**src/rtl/task_scheduler_param_if.sv**
```systemverilog
`default_nettype none
// ============================================================================
// Module   : task_scheduler_param_if
// Purpose  : Bundles the signals between the task scheduler, its task memory,
//            the cores it serves and the display-sync logic.
// Modports : master - scheduler side (drives fetch, load, start, status)
//            slave  - environment side (task memory, cores, display sync)
// Signals  : run, tm_rd_en, tm_addr, tm_rdata, ready, start, insn_vect,
//            insn_data, insn_load_cnt, frame_done, frame_ack, err, busy
// Revision : 1.0 - initial release
// ============================================================================
interface task_scheduler_param_if #(
    parameter int NUM_CORES = 4,
    parameter int TM_AW     = 4,
    parameter int INSN_W    = 16,
    parameter int FRAME_W   = 64,
    parameter int LC_W      = 2
);
    logic                 run;
    logic                 tm_rd_en;
    logic [TM_AW-1:0]     tm_addr;
    logic [FRAME_W-1:0]   tm_rdata;
    logic [NUM_CORES-1:0] ready;
    logic [NUM_CORES-1:0] start;
    logic [NUM_CORES-1:0] insn_vect;
    logic [INSN_W-1:0]    insn_data;
    logic [LC_W-1:0]      insn_load_cnt;
    logic                 frame_done;
    logic                 frame_ack;
    logic                 err;
    logic                 busy;

    modport master (
        input  run, tm_rdata, ready, frame_ack,
        output tm_rd_en, tm_addr, start, insn_vect, insn_data, insn_load_cnt,
               frame_done, err, busy
    );

    modport slave (
        output run, tm_rdata, ready, frame_ack,
        input  tm_rd_en, tm_addr, start, insn_vect, insn_data, insn_load_cnt,
               frame_done, err, busy
    );
endinterface
`default_nettype wire

```
**src/rtl/task_scheduler_param.sv**
```systemverilog
`default_nettype none
// ============================================================================
// Module   : task_scheduler_param
// Purpose  : Walks a circular task memory of control frames. A CTRL frame
//            names a core mask, a fence and a count of instruction frames
//            that follow it; each instruction frame is streamed to the masked
//            cores over LOAD_BEATS beats and then launched with a one-cycle
//            start pulse. A STOP frame drains all cores, raises frame_done
//            until acknowledged, then jumps to the frame's stop address.
// Ports    : clk   - rising-edge clock
//            reset - asynchronous, active-low reset
//            bus   - task_scheduler_param_if.master (memory, cores, sync)
// Revision : 1.0 - initial release
// ============================================================================
module task_scheduler_param #(
    parameter int NUM_CORES  = 4,
    parameter int TM_DEPTH   = 16,
    parameter int INSN_W     = 16,
    parameter int LOAD_BEATS = 4
) (
    input  wire logic                   clk,
    input  wire logic                   reset,
    task_scheduler_param_if.master      bus
);
    localparam int c_TM_AW   = $clog2(TM_DEPTH);
    localparam int c_FRAME_W = INSN_W * LOAD_BEATS;
    localparam int c_LC_W    = (LOAD_BEATS > 1) ? $clog2(LOAD_BEATS) : 1;

    localparam logic [1:0] c_KIND_CTRL = 2'b00;
    localparam logic [1:0] c_KIND_STOP = 2'b10;
    localparam logic [1:0] c_FENCE_ACQ = 2'b01;
    localparam logic [1:0] c_FENCE_REL = 2'b10;
    localparam logic [1:0] c_FENCE_BAD = 2'b11;

    localparam logic [c_TM_AW-1:0] c_PTR_ONE   = 1;
    localparam logic [c_LC_W-1:0]  c_BEAT_ONE  = 1;
    localparam logic [c_LC_W-1:0]  c_LAST_BEAT = c_LC_W'(LOAD_BEATS - 1);
    localparam logic [7:0]         c_CNT_ONE   = 8'd1;

    typedef enum logic [2:0] {
        S_IDLE   = 3'd0,
        S_FETCH  = 3'd1,
        S_DECODE = 3'd2,
        S_WAIT   = 3'd3,
        S_LOAD   = 3'd4,
        S_START  = 3'd5,
        S_DRAIN  = 3'd6,
        S_SYNC   = 3'd7
    } state_t;

    state_t                 r_state;
    logic [c_TM_AW-1:0]     r_ptr;
    logic [c_TM_AW-1:0]     r_addr;
    logic                   r_rd_en;
    logic                   r_insn_phase;   // pending fetch is an insn frame
    logic [NUM_CORES-1:0]   r_mask;
    logic [1:0]             r_fence;
    logic [7:0]             r_count;        // insn frames still to launch
    logic [c_TM_AW-1:0]     r_stop_addr;
    logic                   r_drain_all;    // drain waits on every core (STOP)
    logic [c_FRAME_W-1:0]   r_frame;
    logic [c_LC_W-1:0]      r_beat;
    logic [INSN_W-1:0]      r_data;
    logic [NUM_CORES-1:0]   r_vect;
    logic [NUM_CORES-1:0]   r_start;
    logic                   r_frame_done;
    logic                   r_err;

    // Control-frame fields, decoded straight off the memory read data.
    logic [1:0]             w_kind;
    logic [1:0]             w_fence;
    logic [NUM_CORES-1:0]   w_mask;
    logic [7:0]             w_n_insn;
    logic [c_TM_AW-1:0]     w_stop;
    logic                   w_bad;

    assign w_kind   = bus.tm_rdata[1:0];
    assign w_fence  = bus.tm_rdata[3:2];
    assign w_mask   = bus.tm_rdata[4 +: NUM_CORES];
    assign w_n_insn = bus.tm_rdata[4 + NUM_CORES +: 8];
    assign w_stop   = bus.tm_rdata[12 + NUM_CORES +: c_TM_AW];
    assign w_bad    = ((w_kind != c_KIND_CTRL) && (w_kind != c_KIND_STOP)) ||
                      (w_fence == c_FENCE_BAD);

    logic w_all_ready;
    logic w_mask_ready;
    logic w_wait_ok;
    logic w_drain_ok;

    assign w_all_ready  = &bus.ready;
    assign w_mask_ready = ((r_mask & ~bus.ready) == '0);
    assign w_wait_ok    = (r_fence == c_FENCE_ACQ) ? w_all_ready : w_mask_ready;
    assign w_drain_ok   = r_drain_all ? w_all_ready : w_mask_ready;

    // Latched insn frame split into beats; beat k is bits [k*INSN_W +: INSN_W].
    logic [INSN_W-1:0] w_beats [LOAD_BEATS];
    logic [c_LC_W-1:0] w_next_beat;

    for (genvar g = 0; g < LOAD_BEATS; g++) begin : g_beat
        assign w_beats[g] = r_frame[g*INSN_W +: INSN_W];
    end

    assign w_next_beat = r_beat + c_BEAT_ONE;

    always_ff @(posedge clk or negedge reset) begin
        if (!reset) begin
            r_state      <= S_IDLE;
            r_ptr        <= '0;
            r_addr       <= '0;
            r_rd_en      <= 1'b0;
            r_insn_phase <= 1'b0;
            r_mask       <= '0;
            r_fence      <= '0;
            r_count      <= '0;
            r_stop_addr  <= '0;
            r_drain_all  <= 1'b0;
            r_frame      <= '0;
            r_beat       <= '0;
            r_data       <= '0;
            r_vect       <= '0;
            r_start      <= '0;
            r_frame_done <= 1'b0;
            r_err        <= 1'b0;
        end else begin
            case (r_state)
                S_IDLE: begin
                    if (bus.run) begin
                        r_rd_en      <= 1'b1;
                        r_addr       <= r_ptr;
                        r_insn_phase <= 1'b0;
                        r_state      <= S_FETCH;
                    end
                end

                S_FETCH: begin
                    r_rd_en <= 1'b0;
                    r_state <= S_DECODE;
                end

                S_DECODE: begin
                    if (r_insn_phase) begin
                        // Beat 0 is presented on the first LOAD cycle.
                        r_frame <= bus.tm_rdata;
                        r_data  <= bus.tm_rdata[INSN_W-1:0];
                        r_vect  <= r_mask;
                        r_beat  <= '0;
                        r_state <= S_LOAD;
                    end else if (w_bad) begin
                        r_err   <= 1'b1;
                        r_ptr   <= r_ptr + c_PTR_ONE;
                        r_state <= S_IDLE;
                    end else if (w_kind == c_KIND_STOP) begin
                        // The pointer is replaced by the stop address on ack.
                        r_stop_addr <= w_stop;
                        r_drain_all <= 1'b1;
                        r_state     <= S_DRAIN;
                    end else begin
                        r_mask      <= w_mask;
                        r_fence     <= w_fence;
                        r_count     <= w_n_insn;
                        r_drain_all <= 1'b0;
                        r_ptr       <= r_ptr + c_PTR_ONE;
                        if (w_n_insn != 8'd0) begin
                            r_state <= S_WAIT;
                        end else if (w_fence == c_FENCE_REL) begin
                            r_state <= S_DRAIN;
                        end else begin
                            r_state <= S_IDLE;
                        end
                    end
                end

                S_WAIT: begin
                    if (w_wait_ok) begin
                        r_rd_en      <= 1'b1;
                        r_addr       <= r_ptr;
                        r_insn_phase <= 1'b1;
                        r_state      <= S_FETCH;
                    end
                end

                S_LOAD: begin
                    if (r_beat == c_LAST_BEAT) begin
                        r_beat  <= '0;
                        r_data  <= '0;
                        r_vect  <= '0;
                        r_start <= r_mask;
                        r_state <= S_START;
                    end else begin
                        r_beat <= w_next_beat;
                        r_data <= w_beats[w_next_beat];
                    end
                end

                S_START: begin
                    // Ready is not looked at here: a core that was just
                    // started may not have dropped ready yet.
                    r_start <= '0;
                    r_count <= r_count - c_CNT_ONE;
                    r_ptr   <= r_ptr + c_PTR_ONE;
                    if (r_count != c_CNT_ONE) begin
                        r_state <= S_WAIT;
                    end else if (r_fence == c_FENCE_REL) begin
                        r_state <= S_DRAIN;
                    end else begin
                        r_state <= S_IDLE;
                    end
                end

                S_DRAIN: begin
                    if (w_drain_ok) begin
                        if (r_drain_all) begin
                            r_frame_done <= 1'b1;
                            r_state      <= S_SYNC;
                        end else begin
                            r_state <= S_IDLE;
                        end
                    end
                end

                S_SYNC: begin
                    if (bus.frame_ack) begin
                        r_frame_done <= 1'b0;
                        r_drain_all  <= 1'b0;
                        r_ptr        <= r_stop_addr;
                        r_state      <= S_IDLE;
                    end
                end

                default: r_state <= S_IDLE;
            endcase
        end
    end

    assign bus.tm_rd_en      = r_rd_en;
    assign bus.tm_addr       = r_addr;
    assign bus.start         = r_start;
    assign bus.insn_vect     = r_vect;
    assign bus.insn_data     = r_data;
    assign bus.insn_load_cnt = r_beat;
    assign bus.frame_done    = r_frame_done;
    assign bus.err           = r_err;
    assign bus.busy          = (r_state != S_IDLE);

endmodule
`default_nettype wire

```
**src/flat_wrapper.sv**
```systemverilog
// flat-port wrapper written by rule: the top's interface ports become plain ports
module task_scheduler_param_flat 
#(
    parameter int NUM_CORES  = 4,
    parameter int TM_DEPTH   = 16,
    parameter int INSN_W     = 16,
    parameter int LOAD_BEATS = 4
)
  (clk, reset, bus_run, bus_tm_rdata, bus_ready, bus_frame_ack, bus_tm_rd_en, bus_tm_addr, bus_start, bus_insn_vect, bus_insn_data, bus_insn_load_cnt, bus_frame_done, bus_err, bus_busy);
  task_scheduler_param_if #(.NUM_CORES(NUM_CORES), .TM_AW((4)), .INSN_W(INSN_W), .FRAME_W((64)), .LC_W((2))) bus_i ();
  input  wire logic clk;
  input  wire logic reset;
  input wire logic [$bits(bus_i.run)-1:0] bus_run;
  input wire logic [$bits(bus_i.tm_rdata)-1:0] bus_tm_rdata;
  input wire logic [$bits(bus_i.ready)-1:0] bus_ready;
  input wire logic [$bits(bus_i.frame_ack)-1:0] bus_frame_ack;
  output wire logic [$bits(bus_i.tm_rd_en)-1:0] bus_tm_rd_en;
  output wire logic [$bits(bus_i.tm_addr)-1:0] bus_tm_addr;
  output wire logic [$bits(bus_i.start)-1:0] bus_start;
  output wire logic [$bits(bus_i.insn_vect)-1:0] bus_insn_vect;
  output wire logic [$bits(bus_i.insn_data)-1:0] bus_insn_data;
  output wire logic [$bits(bus_i.insn_load_cnt)-1:0] bus_insn_load_cnt;
  output wire logic [$bits(bus_i.frame_done)-1:0] bus_frame_done;
  output wire logic [$bits(bus_i.err)-1:0] bus_err;
  output wire logic [$bits(bus_i.busy)-1:0] bus_busy;
  assign bus_i.run = bus_run;
  assign bus_i.tm_rdata = bus_tm_rdata;
  assign bus_i.ready = bus_ready;
  assign bus_i.frame_ack = bus_frame_ack;
  assign bus_tm_rd_en = bus_i.tm_rd_en;
  assign bus_tm_addr = bus_i.tm_addr;
  assign bus_start = bus_i.start;
  assign bus_insn_vect = bus_i.insn_vect;
  assign bus_insn_data = bus_i.insn_data;
  assign bus_insn_load_cnt = bus_i.insn_load_cnt;
  assign bus_frame_done = bus_i.frame_done;
  assign bus_err = bus_i.err;
  assign bus_busy = bus_i.busy;
  task_scheduler_param #(.NUM_CORES(NUM_CORES), .TM_DEPTH(TM_DEPTH), .INSN_W(INSN_W), .LOAD_BEATS(LOAD_BEATS)) u_core (.clk(clk), .reset(reset), .bus(bus_i));
endmodule
```
**config.mk**
```make
export PLATFORM = ihp-sg13g2
export DESIGN_NAME = task_scheduler_param_flat
export DESIGN_NICKNAME = d
export VERILOG_FILES = /design/src/rtl/task_scheduler_param_if.sv /design/src/rtl/task_scheduler_param.sv /design/src/flat_wrapper.sv
export SDC_FILE = /design/constraint.sdc
export NUM_CORES = 1
export LEC_CHECK = 0
export ABC_AREA = 1
export BUFFER_PORTS_ARGS = -buffer_cell sg13g2_buf_4
export CELL_PAD_IN_SITES_DETAIL_PLACEMENT = 1
export CELL_PAD_IN_SITES_GLOBAL_PLACEMENT = 2
export CORE_MARGIN = 22
export CORE_UTILIZATION = 36
export CTS_BUF_LIST = sg13g2_buf_16
export DETAILED_ROUTE_END_ITERATION = 8
export PLACE_DENSITY = 0.84
export SETUP_SLACK_MARGIN = 0.15
export SYNTH_ARGS = -nofsm -noshare
export SYNTH_HDL_FRONTEND = slang
export SYNTH_SLANG_ARGS = --single-unit
```
**constraint.sdc**
```tcl
create_clock -name clk -period 1.4 [get_ports clk]
set_clock_uncertainty 0.05 [all_clocks]
set_input_delay 0.21 -clock clk [delete_from_list [all_inputs] [get_ports clk]]
set_output_delay 0.21 -clock clk [all_outputs]
set_load 0.01 [all_outputs]
```
==> results of run 1 <==
## state kept, by name, summed over array words and instances, names as in the netlist
register,cells
u_core.bus.insn_vect,4
u_core.r_drain_all,1
u_core.r_ptr,4
u_core.bus.tm_addr,4
u_core.bus.err,1
u_core.bus.insn_data,16
u_core.r_frame,48
u_core.r_insn_phase,1
u_core.r_count,8
u_core.r_fence,2
u_core.r_stop_addr,4
u_core.bus.tm_rd_en,1
u_core.r_state,3
u_core.bus.insn_load_cnt,2
u_core.bus.frame_done,1
u_core.bus.start,4
u_core.r_mask,4
## per-layer routing
layer   vias to the layer above  share of wire  wire (um)  GRT usage
Metal5                        -        0.00027          6          0
Metal4                        2          0.015        328          0
Metal3                       51           0.44       9880      0.113
Metal1                     2325              -          -          -
Metal2                     2003           0.55      12400      0.180
## power by group through the flow
| stage | clock (mW) | combinational (mW) | sequential [mW] |
|---|---|---|---|
| 2_1_floorplan | 0 | 1.95 | 6.53 |
| 3_3_place_gp | 0 | 3.03 | 6.67 |
| 3_5_place_dp | 0 | 3.15 | 6.72 |
| 4_1_cts | 2.70 | 3.20 | 6.71 |
| 5_1_grt | 2.80 | 3.82 | 6.82 |
| 6_report | 2.66 | 3.43 | 6.70 |
## cells in the mapped netlist (5+ instances only)
cell and count:
nand2b_1 12, buf_2 8, inv_1 32, nor2b_1 6
buf_1 7, nor2_1 68, a21oi_1 37, nand4_1 5
mux2_1 44, a22oi_1 24, nand2_1 119, nand2_2 6
buf_8 9, nand3_1 14, dfrbpq_1 108, nor3_1 8
o21ai_1 34
## worst max-delay path: cells and delay by family, from the launching register on
kind / cells / cell delay [ns]
AO/OA/AOI/OAI: 2 / 0.12
flip-flops: 1 / 0.26
AND/OR/NAND/NOR: 3 / 0.33
buffers and inverters: 4 / 0.35
## worst paths after layout
path | end | cells past startpoint | startpoint
min | u_core.r_frame[53]$_DFFE_PN0P_ | 2 | bus_tm_rdata[53]
max in group asynchronous | u_core.r_frame[37]$_DFFE_PN0P_ | 4 | reset
max reg2reg | u_core.r_count[2]$_DFFE_PN0P_ | 9 | u_core.r_state[0]$_DFFE_PN0P_
min in group asynchronous | u_core.bus.insn_data[15]$_DFFE_PN0P_ | 1 | reset
max | u_core.r_count[2]$_DFFE_PN0P_ | 9 | u_core.r_state[0]$_DFFE_PN0P_
min reg2reg | u_core.bus.insn_vect[1]$_DFFE_PN0P_ | 2 | u_core.bus.insn_vect[1]$_DFFE_PN0P_
## through the flow
| stage | utilization | total power, mW |
|---|---|---|
| after CTS | 0.471 | 12.6 |
| after global routing | 0.485 | 13.4 |
| after global placement | 0.436 | 9.70 |
| after detailed placement | 0.437 | 9.87 |
| final | 0.485 | 12.8 |
| after floorplan | - | 8.47 |
## layout make-up
cell class                 instances  area, sq um  share of cell area
inverter                          39          249              0.0198
sequential                       108         5300               0.423
clock inverter                     4         21.8             0.00174
multi-input combinational        388         3790               0.302
timing repair buffer             196         2410               0.192
clock buffer                      17          771              0.0615
## cells in the final DEF (no fill, tap or decap)
| cell type | count |
|---|---|
| nor3_1 | 4 |
| a21oi_2 | 4 |
| and2_1 | 1 |
| inv_1 | 35 |
| o21ai_1 | 34 |
| nand3_1 | 14 |
| buf_16 | 17 |
| buf_4 | 111 |
| nand3b_1 | 4 |
| nor2b_2 | 1 |
| nand4_1 | 5 |
| a21oi_1 | 35 |
| nor2b_1 | 5 |
| nand2_1 | 112 |
| buf_8 | 9 |
| nand2b_1 | 12 |
| nor2_2 | 14 |
| buf_2 | 17 |
| mux2_1 | 44 |
| inv_4 | 3 |
| nor3_2 | 4 |
| xnor2_1 | 1 |
| dfrbpq_1 | 105 |
| buf_1 | 59 |
| inv_2 | 4 |
| nor2_1 | 57 |
| a22oi_1 | 24 |
| inv_8 | 1 |
| dfrbpq_2 | 3 |
| nand2_2 | 13 |
## cell families after synthesis
family / Yosys count / synth area share
flip-flops: 108 / 0.552
buffers and inverters: 65 / 0.0635
AO/OA/AOI/OAI: 97 / 0.0975
AND/OR/NAND/NOR: 246 / 0.202
XOR/XNOR: 1 / 0.00152
multiplexers: 44 / 0.0834
## what timing repair did
item	CTS	global route
hold endpoints to repair	0	0
setup buffers	8	24
resized for setup	9	38
pin swaps	4	15
endpoints found under the setup margin	87	89
==> flow_summary.toml, run 1 <==
[run_status]
outcome = "finished with violations"
violations = "max-fanout violations"

[yosys]
yosys_warnings = 1
synth_top_area_cell = "dfrbpq_1"
synth-seq-cells = 108
syn_inst = 561
ys.flop_type = "dfrbpq_1"
syn_nets = 633
synthTopCellsByArea = "dfrbpq_1 (55%), nand2_1 (9.0%), mux2_1 (8.3%)"
synth.distinct_cells = 26
synth_area_per_cell_sq_um = 17.1
ys_seq_area_frac = 0.552
syn_area_sq_um = 9580
yosysTopAreaCellShare = 0.552

[global_routing]
grt_max_degree = 17
grtUsageTotal = 0.0714
antenna_found_initial = 0
grt_pass1_wl_um = 34100
grt_pass1_vias = 4790
overflow = 0

[layout]
stdcell_count = 752
nets = 822
areaGrowthSynthToFinish_pct = 30.8
fin_area_sq_um = 12500
nFillCells = 1732
drive_gt1_frac = 0.267
diodes = 0

[timing]
setup_tns_ns = 0
fin_crit_ns = 1.25
rsz0062_at_grt = "yes"
hold_viol_final = 0
setup_viol = 0
fin_crit_sh = 0.894
slew_headroom = 0.904
fmax_ghz = 0.799
worst_slack_ns = 0.148
drv_fanout = 1
drv_slew = 0
worst_slew_pin_slew_ns = 0.242
holdWs_ns = 0.135

[cts]
clock-sinks = 108
insertion_delay_ns = 0.22
root_buffer = "buf_16"
path_clk_slew_ns = 0.03
postCtsHoldBufs = 0
cts_buffers = 17
cts_buffer_depth = 2
cts_tree = "done"
htreeDepth = 4

[critical_path]
worst_ep_arrival_time_ns = 1.29
critPathSlowestCell = "dfrbpq_2"
start_kind = "register"
crit_path_end_kind = "register"
required_ns = 1.44
critical_path_peak_fanout = 8
slowest_delay_ns = 0.26
criticalPathCategory = "reg2reg"
path_cells = "nand3_1 -> buf_1 -> o21ai_1 -> nand2_2 -> buf_8 -> buf_1 -> inv_2 -> nand2b_1 -> o21ai_1"
r2r_slack_ns = 0.15

[floorplanning]
rows = 42
dieArea_sq_um = 42900
start_util = 0.371
fp.coreArea_sq_um = 25800
floorplan.die.width_um = 207
die_height_um = 207
ios = 106
num_tap_cells = 0

[pwr]
power.share.clock = 0.208
switching_share = 0.250
power_frac_comb = 0.268
power.leakage_nw = 855
p_seq_frac = 0.524
peakVddDrop_mv = 31.6
p_switching_mw = 3.19
powerDensity_nw_per_um2 = 1020
p_int_mw = 9.59

[placed_design]
portBuffers = 105
place_area_sq_um = 11300
gp_congestion = 0.547
placed_cells = 699
dpl.hpwl_um = 18000
place_ws_ns = 0.0205

[route]
first_pass_iters = 4
vias = 4381
via_per_inst = 5.83
wl_per_cell_um = 30.1
drtAntennaViolNets = 0
wl_um = 22600
drtIter0Drc = 273
drcViolationCount = 0

[worst_hold_path]
min_path_type = "in2reg"

[run]
maxCapViolCount = 0
Power figures use the tool's default switching activity.
==> run 2, diff against run 1 <==
--- a/config.mk
+++ b/config.mk
@@ -14,7 +14,7 @@
 export CTS_BUF_LIST = sg13g2_buf_16
 export DETAILED_ROUTE_END_ITERATION = 8
 export PLACE_DENSITY = 0.84
-export SETUP_SLACK_MARGIN = 0.15
+export SETUP_SLACK_MARGIN = 0.1
 export SYNTH_ARGS = -nofsm -noshare
 export SYNTH_HDL_FRONTEND = slang
 export SYNTH_SLANG_ARGS = --single-unit
==> flow_summary.toml, run 2 (synthesized netlist as in run 1, its figures left out) <==
[route]
drtIter0Drc = 245
vias = 4344
first_pass_iters = 4
wl_metal2_um = 12300
metal4_length_um = 273
drtAntennaViolNets = 0
wl_per_cell_um = 30.3
metal3_length_um = 9840
wl_um = 22400
via_per_inst = 5.88
drcViolationCount = 0

[global_routing]
overflow = 0
grtUsageTotal = 0.0710
grt_pass1_vias = 4761
grt_max_degree = 17
antenna_found_initial = 0
grt_pass1_wl_um = 33900

[cts]
cts_tree = "done"
htreeDepth = 4
insertion_delay_ns = 0.22
cts_buffers = 17
cts_buffer_depth = 2
postCtsHoldBufs = 0
root_buffer = "buf_16"
clock-sinks = 108
path_clk_slew_ns = 0.03

[timing]
fin_crit_sh = 0.907
holdWs_ns = 0.135
rsz0062_at_grt = "yes"
drv_slew = 0
hold_viol_final = 0
fmax_ghz = 0.787
drv_fanout = 1
setup_viol = 0
worst_slew_pin_slew_ns = 0.242
slew_headroom = 0.903
setup_tns_ns = 0
fin_crit_ns = 1.27
worst_slack_ns = 0.130

[worst_hold_path]
worstHoldStart = "bus_tm_rdata[53]"
min_path_cells = 2
worstHoldEndpoint = "u_core.r_frame[53]$_DFFE_PN0P_"
min_path_type = "in2reg"

[floorplanning]
dieArea_sq_um = 42900
rows = 42
ios = 106
fp.coreArea_sq_um = 25800
num_tap_cells = 0
die_height_um = 207
start_util = 0.371
floorplan.die.width_um = 207

[layout]
drive_gt1_frac = 0.245
areaGrowthSynthToFinish_pct = 28.8
largest_register = "u_core.r_frame"
final_cell_mix = "nand2_1 (118), buf_4 (111), dfrbpq_1 (105), nor2_1 (61), buf_1 (53)"
mostFrequentLayoutCell = "nand2_1"
final_util = 0.478
largest_reg_flops = 48
nets = 809
diodes = 0

[run]
maxCapViolCount = 0

[pwr]
powerDensity_nw_per_um2 = 1030
power_mw = 12.7
power.leakage_nw = 867
peakVddDrop_mv = 13.5

[critical_path]
cp.buffers_inverters = 5
critPathSlowestCell = "dfrbpq_2"
r2r_slack_ns = 0.13
startpoint = "u_core.r_state[0]$_DFFE_PN0P_"
crit_path_end_kind = "register"
path_delay_family = "buffers and inverters"
criticalPathCategory = "reg2reg"
slowest_delay_ns = 0.24
path_common_cell = "nand2_1"
r2r_end = "u_core.r_count[7]$_DFFE_PN0P_"
r2r-start = "u_core.r_state[0]$_DFFE_PN0P_"
r2r.worst_path.cells = 11
worst_ep_arrival_time_ns = 1.32
path_cells = "inv_8 -> nand3_1 -> buf_4 -> o21ai_1 -> nand2_2 -> buf_8 -> buf_1 -> inv_2 -> nand2_1 -> nand2_1 -> nand2_1"
critical_path_peak_fanout = 8
required_ns = 1.45
start_kind = "register"

[placed_design]
dpl.hpwl_um = 18000
place_ws_ns = 0.0205
portBuffers = 105
gp_congestion = 0.547

[run_status]
outcome = "finished with violations"
violations = "max-fanout violations"
-- run 2: worst max-delay path by stage --
stage	endpoint	slack [ns]	depth (start not counted)
after floorplan	u_core.r_count[5]$_DFFE_PN0P_	0.32	8
after global placement	u_core.r_frame[57]$_DFFE_PN0P_	0.07	6
final	u_core.r_count[7]$_DFFE_PN0P_	0.13	11
after detailed placement	u_core.r_frame[18]$_DFFE_PN0P_	0.02	8
after global routing	u_core.r_count[1]$_DFFE_PN0P_	0.04	10
after CTS	u_core.bus.insn_data[8]$_DFFE_PN0P_	0.10	7
-- run 2: report_power, final --
| part | internal (mW) | switching, mW |
|---|---|---|
| Combinational | 1.68 | 1.65 |
| Clock | 1.76 | 0.890 |
| Sequential | 6.08 | 0.607 |
-- run 2: what timing repair did --
action,CTS,global route
gates cloned,0,0
setup endpoints to repair,74,91
pin swaps,2,9
setup buffers,4,15
resized for setup,4,19
-- run 2: area by class of cell --
cell class                      instances  area, sq um
Timing Repair Buffer                  183         2270
Clock inverter                          4         21.8
Sequential cell                       108         5300
Clock buffer                           17          771
Multi-Input combinational cell        388         3730
Inverter                               39          245
Fill cell                            1730        13500
-- run 2: routing by layer --
metal | part of all wire | track usage | vias up
Metal1 | - | - | 2300
Metal2 | 0.55 | 0.178 | 2003
Metal3 | 0.44 | 0.113 | 41
Metal4 | 0.012 | 0 | 0
Metal5 | 0 | 0 | -
-- run 2: metrics by stage --
stage / cell area (sq um) / cells
after global routing: 12300 / 739
final: 12300 / 739
after detailed placement: 11300 / 699
after floorplan: 9580 / 561
after CTS: 12100 / 724
after global placement: 11300 / 698
==> run 3, diff against run 2 <==
--- a/config.mk
+++ b/config.mk
@@ -10,10 +10,10 @@
 export CELL_PAD_IN_SITES_DETAIL_PLACEMENT = 1
 export CELL_PAD_IN_SITES_GLOBAL_PLACEMENT = 2
 export CORE_MARGIN = 22
-export CORE_UTILIZATION = 36
+export CORE_UTILIZATION = 30
 export CTS_BUF_LIST = sg13g2_buf_16
 export DETAILED_ROUTE_END_ITERATION = 8
-export PLACE_DENSITY = 0.84
+export PLACE_DENSITY = 0.73
 export SETUP_SLACK_MARGIN = 0.1
 export SYNTH_ARGS = -nofsm -noshare
 export SYNTH_HDL_FRONTEND = slang
==> flow_summary.toml, run 3 (synthesized netlist as in run 1, its figures left out) <==
[run]
maxCapViolCount = 0

[layout]
largest_reg_flops = 48
largest_register = "u_core.r_frame"
final_cell_mix = "nand2_1 (118), buf_4 (113), dfrbpq_1 (104), nor2_1 (64), buf_1 (48)"
drive_gt1_frac = 0.240
nets = 802
diodes = 0
mostFrequentLayoutCell = "nand2_1"
fin_area_sq_um = 12200
areaGrowthSynthToFinish_pct = 27.7
stdcell_count = 732

[timing]
fin_crit_sh = 0.885
holdWs_ns = 0.127
slew_headroom = 0.908
drv_slew = 0
fmax_ghz = 0.808
fin_crit_ns = 1.24
setup_viol = 0
drv_fanout = 1
worst_slew_pin_slew_ns = 0.231
rsz0062_at_grt = "yes"
setup_tns_ns = 0
hold_viol_final = 0

[floorplanning]
rows = 47
die_height_um = 223
fp.coreArea_sq_um = 31700
floorplan.die.width_um = 223
start_util = 0.302
num_tap_cells = 0
dieArea_sq_um = 49600
ios = 106

[critical_path]
worst_ep_arrival_time_ns = 1.29
path_cells = "inv_8 -> nand3_1 -> buf_4 -> nor2_2 -> buf_8 -> buf_1 -> mux2_1"
path_delay_family = "buffers and inverters"
crit_path_end_kind = "register"
required_ns = 1.46
cp.buffers_inverters = 4
critPathSlowestCell = "dfrbpq_2"
slowest_delay_ns = 0.24
critical_path_peak_fanout = 8
start_kind = "register"
criticalPathCategory = "reg2reg"

[placed_design]
gp_congestion = 0.527
placed_cells = 698
portBuffers = 105
dpl.hpwl_um = 18600
place_area_sq_um = 11300

[cts]
root_buffer = "buf_16"
cts_buffer_depth = 2
clock-sinks = 108
cts_tree = "done"
insertion_delay_ns = 0.22
path_clk_slew_ns = 0.03
cts_buffers = 17
htreeDepth = 4

[pwr]
peakVddDrop_mv = 16.4
powerDensity_nw_per_um2 = 1030
power.leakage_nw = 1240
power_frac_comb = 0.257
p_seq_frac = 0.532
power.share.clock = 0.210
power_mw = 12.6
switching_share = 0.246
p_switching_mw = 3.08
p_int_mw = 9.47

[worst_hold_path]
min_path_type = "in2reg"

[run_status]
outcome = "finished with violations"
violations = "max-fanout violations"

[route]
wl_per_cell_um = 31.0
first_pass_iters = 4
drtIter0Drc = 160
via_per_inst = 5.89
wl_um = 22700
vias = 4313
drtAntennaViolNets = 0
drcViolationCount = 0

[global_routing]
antenna_found_initial = 0
grt_max_degree = 17
grtUsageTotal = 0.0632
grt_pass1_vias = 4811
overflow = 0
grt_pass1_wl_um = 34400
==> run 3: path summary, 6_finish.rpt <==
check,start,endpoint,slack (ns),cells past startpoint
max reg2reg,u_core.r_state[0]$_DFFE_PN0P_,u_core.r_frame[23]$_DFFE_PN0P_,0.16,7
min,bus_tm_rdata[30],u_core.r_frame[30]$_DFFE_PN0P_,0.13,2
max,u_core.r_state[0]$_DFFE_PN0P_,u_core.r_frame[23]$_DFFE_PN0P_,0.16,7
min in group asynchronous,reset,u_core.bus.tm_addr[1]$_DFFE_PN0P_,0.17,1
max in group asynchronous,reset,u_core.bus.insn_data[5]$_DFFE_PN0P_,0.67,3
min reg2reg,u_core.bus.tm_rd_en$_DFFE_PN0P_,u_core.bus.tm_rd_en$_DFFE_PN0P_,0.24,2
==> run 3: worst register-to-register path: cells and delay by family, from the launching register on <==
family / cells / stage delay (ns)
DFF: 1 / 0.24
and+or+nand+nor: 2 / 0.17
muxes: 1 / 0.21
buffers and inverters: 4 / 0.46
==> run 3: per-layer routing <==
layer	vias to the layer above	GRT usage	part of all wire	wire, um
Metal1	2288	-	-	-
Metal2	1999	0.156	0.54	12200
Metal3	26	0.103	0.45	10300
Metal4	0	0	0.010	238
Metal5	-	0	0	0
==> run 3: cell type report <==
type,instances,area [sq um]
repair buffers,176,2180
flip-flops and latches,108,5300
clock inverters,4,21.8
inverters,39,247
fillers,2184,19500
clock buffers,17,771
multi-input cells,388,3710
==> run 3: what timing repair did <==
action	in CTS	in global routing
setup endpoints to repair	49	73
gates resized for setup	4	14
hold buffers	0	0
setup buffers	3	10
pin swaps	1	3
==> run 3: power groups by stage <==
stage               combinational [mW]  sequential (mW)  clock, mW
detailed placement                3.16             6.73          0
floorplan                         1.95             6.53          0
global route                      3.64             6.83       2.81
global placement                  3.08             6.68          0
CTS                               3.22             6.71       2.70
finish                            3.23             6.69       2.64
==> run 3: through the flow <==
stage / setup slack, ns / utilization
final: 0.162 / 0.386
after global routing: 0.0806 / 0.386
after CTS: 0.0747 / 0.382
after detailed placement: 0.0263 / 0.355
after global placement: 0.0672 / 0.355
after floorplan: 0.323 / -
